[src/rtl/math_unit_seq.sv]
// Registered add/sub/logic unit with persistent C/V/N/Z flags and a valid/ready handshake.
// Define MATH_UNIT_MUL_EN to build in the iterative shift-add multiplier for op 111.
module math_unit_seq #(
  parameter int WIDTH = 8
) (
  input  logic             clk,
  input  logic             reset,
  input  logic             in_valid,
  output logic             in_ready,
  input  logic [2:0]       op,
  input  logic [WIDTH-1:0] a,
  input  logic [WIDTH-1:0] b,
  output logic             out_valid,
  input  logic             out_ready,
  output logic [WIDTH-1:0] result,
  output logic [3:0]       flags,
  output logic             err
);

  localparam logic [2:0] OP_ADD = 3'b000;
  localparam logic [2:0] OP_SUB = 3'b001;
  localparam logic [2:0] OP_ADC = 3'b010;
  localparam logic [2:0] OP_SBC = 3'b011;
  localparam logic [2:0] OP_CMP = 3'b100;
  localparam logic [2:0] OP_AND = 3'b101;
  localparam logic [2:0] OP_OR  = 3'b110;

`ifdef MATH_UNIT_MUL_EN
  localparam logic [2:0] OP_MUL = 3'b111;
  localparam int         CW     = $clog2(WIDTH + 1);

  typedef enum logic [1:0] {S_IDLE, S_MUL, S_DONE} state_t;
`else
  typedef enum logic [1:0] {S_IDLE, S_DONE} state_t;
`endif

  state_t state, state_next;

  // Single-cycle ALU, evaluated on the request inputs at the accept edge.
  logic [WIDTH-1:0] b_eff;
  logic             cin;
  logic [WIDTH:0]   sum;
  logic [WIDTH-1:0] alu_res;
  logic [3:0]       alu_flags;
  logic             alu_err;

  always_comb begin
    b_eff     = b;
    cin       = 1'b0;
    alu_res   = '0;
    alu_flags = flags;
    alu_err   = 1'b0;
    case (op)
      OP_SUB, OP_CMP: begin b_eff = ~b; cin = 1'b1;     end
      OP_ADC:         begin b_eff = b;  cin = flags[3]; end
      OP_SBC:         begin b_eff = ~b; cin = flags[3]; end
      default:        begin b_eff = b;  cin = 1'b0;     end
    endcase
    sum = {1'b0, a} + {1'b0, b_eff} + {{WIDTH{1'b0}}, cin};
    case (op)
      OP_ADD, OP_SUB, OP_ADC, OP_SBC, OP_CMP: begin
        alu_res   = (op == OP_CMP) ? a : sum[WIDTH-1:0];
        // CMP takes N/Z from the difference even though result carries a.
        alu_flags = {sum[WIDTH],
                     (a[WIDTH-1] == b_eff[WIDTH-1]) && (sum[WIDTH-1] != a[WIDTH-1]),
                     sum[WIDTH-1],
                     (sum[WIDTH-1:0] == '0)};
      end
      OP_AND: begin
        alu_res   = a & b;
        alu_flags = {2'b00, alu_res[WIDTH-1], (alu_res == '0)};
      end
      OP_OR: begin
        alu_res   = a | b;
        alu_flags = {2'b00, alu_res[WIDTH-1], (alu_res == '0)};
      end
      default: begin
        alu_res   = '0;
        alu_flags = flags;
        alu_err   = 1'b1;
      end
    endcase
  end

`ifdef MATH_UNIT_MUL_EN
  logic [WIDTH-1:0]   a_q;
  logic [CW-1:0]      count;
  logic [2*WIDTH-1:0] acc;
  logic [WIDTH:0]     upper_sum;
  logic               mul_done;

  // acc = {partial high, multiplier bits still to consume}; one bit retires per cycle.
  assign upper_sum = {1'b0, acc[2*WIDTH-1:WIDTH]} + {1'b0, (acc[0] ? a_q : {WIDTH{1'b0}})};
  assign mul_done  = (count == CW'(WIDTH));
`endif

  always_comb begin
    state_next = state;
    case (state)
      S_IDLE: begin
        if (in_valid) begin
`ifdef MATH_UNIT_MUL_EN
          state_next = (op == OP_MUL) ? S_MUL : S_DONE;
`else
          state_next = S_DONE;
`endif
        end
      end
`ifdef MATH_UNIT_MUL_EN
      S_MUL:   if (mul_done) state_next = S_DONE;
`endif
      S_DONE:  if (out_ready) state_next = S_IDLE;
      default: state_next = S_IDLE;
    endcase
  end

  always_ff @(posedge clk) begin
    if (reset) state <= S_IDLE;
    else       state <= state_next;
  end

  always_ff @(posedge clk) begin
    if (reset) begin
      in_ready  <= 1'b1;
      out_valid <= 1'b0;
      result    <= '0;
      flags     <= '0;
      err       <= 1'b0;
`ifdef MATH_UNIT_MUL_EN
      a_q       <= '0;
      count     <= '0;
      acc       <= '0;
`endif
    end else begin
      in_ready  <= (state_next == S_IDLE);
      out_valid <= (state_next == S_DONE);
      case (state)
        S_IDLE: begin
          if (in_valid) begin
`ifdef MATH_UNIT_MUL_EN
            if (op == OP_MUL) begin
              a_q   <= a;
              count <= '0;
              acc   <= {{WIDTH{1'b0}}, b};
            end else begin
              result <= alu_res;
              flags  <= alu_flags;
              err    <= alu_err;
            end
`else
            result <= alu_res;
            flags  <= alu_flags;
            err    <= alu_err;
`endif
          end
        end
`ifdef MATH_UNIT_MUL_EN
        S_MUL: begin
          if (mul_done) begin
            result <= acc[WIDTH-1:0];
            flags  <= {(acc[2*WIDTH-1:WIDTH] != '0), (acc[2*WIDTH-1:WIDTH] != '0),
                       acc[WIDTH-1], (acc[WIDTH-1:0] == '0)};
            err    <= 1'b0;
          end else begin
            count <= count + 1'b1;
            acc   <= {upper_sum, acc[WIDTH-1:1]};
          end
        end
`endif
        default: ;
      endcase
    end
  end

endmodule

[config.mk]
export PLATFORM = ihp-sg13g2
export DESIGN_NAME = math_unit_seq
export DESIGN_NICKNAME = d
export VERILOG_FILES = /design/src/rtl/math_unit_seq.sv
export SDC_FILE = /design/constraint.sdc
export NUM_CORES = 1
export LEC_CHECK = 0
export ABC_AREA = 1
export BUFFER_PORTS_ARGS = -buffer_cell sg13g2_buf_1
export CORE_MARGIN = 22
export CORE_UTILIZATION = 54
export CTS_CLUSTER_DIAMETER = 150
export DETAILED_ROUTE_END_ITERATION = 10
export GPL_TIMING_DRIVEN = 0
export PLACE_DENSITY_LB_ADDON = 0.08
export SYNTH_ARGS = -nofsm -noshare
export SYNTH_HDL_FRONTEND = slang
export SYNTH_SLANG_ARGS = --single-unit
[constraint.sdc]
create_clock -name clk -period 1.8 [get_ports clk]
set_input_delay 0.09 -clock clk [delete_from_list [all_inputs] [get_ports clk]]
set_output_delay 0.09 -clock clk [all_outputs]
set_load 0.05 [all_outputs]
==> key figures <==
Outcome
  • Outcome: finished clean

Clock network
  • CTS tree: done
  • TritonCTS Buffers: 5
  • Clk root buf: buf_2
  • Worst-path clk slew: 0.06 ns
  • H-tree depth: 2
  • Clock tree buffer depth: 2
  • Clk Latency, worst-skew pair: 0.19 ns
  • Clock sink count: 15
  • Hold_buf cts: 0

Timing
  • Worst clock skew: 0.0123 ns
  • Setup violators final: 0
  • F_max: 0.600 GHz
  • WHS: 0.0879 ns
  • Slew Limit Fails: 0
  • Final Hold Fails: 0
  • Worst Tran Pin Value: 0.319 ns
  • Slew margin rel.: 87.3%
  • Final Critical Period: 1.67 ns
  • Max-fanout violation count: 0
  • Period utilisation layout: 92.6%

Detailed routing
  • Routed Metal3 length: 2560 µm
  • Routed wire per std cell: 20.9 µm
  • DR iter-0 viols: 195
  • # DRC: 0
  • Vias per cell: 5.65
  • Routed WL: 5370 µm
  • Antenna-violating nets left: 0
  • Vias: 1453
  • Metal2 Wirelength: 2620 µm
  • Pre-Repair DR Iteration Count: 4
  • Metal4 WL: 190 µm

GRT
  • Global-route usage over all layers: 6.31%
  • Global-route wire length before repair: 8470 µm
  • Number of global-route vias before repair: 1475
  • GRT overflow: 0
  • Largest net degree at the start of global routing: 9
  • Antenna violations before repair: 0

Place
  • Gpl congestion: 0.534
  • Port Buf Inserts: 37
  • HPWL Detailed: 4440 µm
  • Post-DP Area: 2780 µm²

Worst setup path
  • CP endpoint kind: register
  • Slowest cell on crit path: o21ai_1
  • Top delay family on crit path: simple AND/OR/NAND/NOR gates
  • Critical setup path kind: in2reg
  • Max FO, Critical Path: 8
  • WP data required: 1.88 ns
  • WP depth: 20
  • Worst Path Arrival: 1.74 ns
  • Crit path largest cell delay: 0.16 ns
  • Cell mode on critical path: nand2_2
  • Critical path buffer and inverter count: 4
  • Register-to-register setup slack: 0.18 ns
  • R2R depth: 16
  • Startpoint Class: input port
  • Worst-path cell chain: buf_1 > inv_1 > buf_2 > buf_4 > o21ai_1 > o21ai_1 > a21oi_2 > o21ai_1 > nand2_1 > nand2_2 > nand2_2 > nand2_2 > nand2_2 > nand2_2 > nand2_2 > nand3_1 > nand3_1 > nand2_1 > nand2_2 > a21oi_2

Layout
  • Most frequent cells in the layout: buf_1, nand2_1, o21ai_1
  • Layout net count: 281
  • Fillers: 244
  • ANT cells: 0
  • Finished Cell Area: 2860 µm²
  • Layout cell share with drive strength beyond 1: 8.17%
  • Synth-to-layout area growth: 20.0%
  • Commonest non-fill, non-tap cell in the layout: buf_1

Pwr
  • Switching share of power: 30.9%
  • LEAKAGE: 94.1 nW
  • Power Density: 325 nW/µm²
  • Combinational cell fraction of total power: 32.6%
  • VDD IR max: 2.67 mV
  • Final Power: 0.931 mW
  • NetSw: 0.288 mW
  • Reg power frac: 52.8%
  • Clock power share: 14.6%
  • P_int: 0.643 mW

Floorplan
  • Row cnt: 17
  • Starting density of the core: 56.0%
  • Die ar.: 12200 µm²
  • Ports: 38
  • Die width: 110 µm
  • Die height: 110 µm
  • Well Taps: 0
  • Core area: 4260 µm²

Flow run
  • Max_cap viols: 0

Synth
  • Syn. warnings: 1
  • Seq/Total Area, Yosys: 30.8%
  • Synth unique cells: 25
  • Synthesized area: 2380 µm²
  • Yosys reg bits: 15
  • Synthesized area per cell: 12.3 µm²
  • Cells after Synth: 194

Hold path
  • Hold crit path type: in2reg
  • Hold Path Depth: 2
[cells by family after synthesis]
family | synth area share, %
other | 0.304
AOI/OAI and AO/OA | 17.8
DFF | 30.8
xor gates and xnor gates | 11.6
and+or+nand+nor | 34.7
buffers and inverters | 4.79
[power groups by stage]
stage	Sequential, mW	Clock (mW)	Combinational, mW
after global routing	0.493	0.154	0.331
final	0.491	0.136	0.303
after detailed placement	0.498	0	0.296
after global placement	0.497	0	0.288
after floorplan	0.544	0	0.174
after CTS	0.491	0.144	0.297
[repair_timing]
| action | 4_1_cts | 5_1_grt |
|---|---|---|
| endpoints found under the setup margin | 0 | 6 |
| setup buffers | 0 | 3 |
| gates resized for setup | 0 | 3 |
[worst reg2reg max path, delay by kind of cell, from the launching register on]
kind             cells  stage delay [ns]
AO/OA/AOI/OAI        5             0.56
flip-flops           1             0.21
AND/OR/NAND/NOR     11             0.74
[final cells by class]
cell class / count / area, µm² / area share [%]
inverter: 18 / 98.0 / 3.42
timing repair buffer: 43 / 319 / 11.2
sequential: 15 / 735 / 25.7
clock inverter: 1 / 5.44 / 0.190
buffer: 2 / 16.3 / 0.571
clock buffer: 5 / 45.4 / 1.59
multi-input combinational: 158 / 1530 / 53.6
tie: 15 / 109 / 3.80
[per-layer routing]
layer | vias to the layer above | part of all wire, % | track usage [%]
Metal1 | 772 | - | -
Metal2 | 641 | 49 | 15.2
Metal3 | 40 | 48 | 10.6
Metal4 | 0 | 3.5 | 0
Metal5 | - | 0 | 0
[flip-flops by register name (all words and copies together), names as in the netlist]
| signal | count |
|---|---|
| err | 1 |
| in_ready | 1 |
| out_valid | 1 |
| result | 8 |
| flags | 4 |
[through the flow]
step                setup TNS (ns)  worst slack (ns)  instances  utilization, %
CTS                              0            0.0673        254            66.4
global route              -0.00619          -0.00619        257            67.2
finish                           0             0.133        257            67.2
floorplan                        0             0.194        208               -
global placement           -0.0477           -0.0221        245            64.7
detailed placement          -0.587            -0.139        248            65.2
[cell usage after synthesis]
cell type  count  area share [%]
nor2_2         1            0.46
a21o_1         1            0.53
buf_1          1            0.30
a22oi_1        2            0.91
xor2_1         5             3.0
nand3_1       11             4.2
nor2_1        16             4.9
tiehi          1            0.30
buf_2          1            0.38
nand2_2       11             5.0
or2_1          2            0.76
nand2b_1      11             4.2
nor2b_1        2            0.76
inv_1         18             4.1
nand2_1       28             8.5
a21oi_2        1            0.61
xnor2_1       14             8.5
nor4_1         1            0.46
dfrbpq_1      15              31
nor3_1         8             3.0
a21oi_1       14             5.3
and3_1         2             1.1
a221oi_1       4             2.4
nand4_1        3             1.4
o21ai_1       21             8.0
[final timing paths]
path	startpoint	end
worst max-delay path	op[2]	flags[0]
worst min-delay path	reset	flags[1]
worst max register to register	flags[3]	flags[0]
worst min register to register	flags[2]	flags[2]
(Power assumes the default switching activity.)
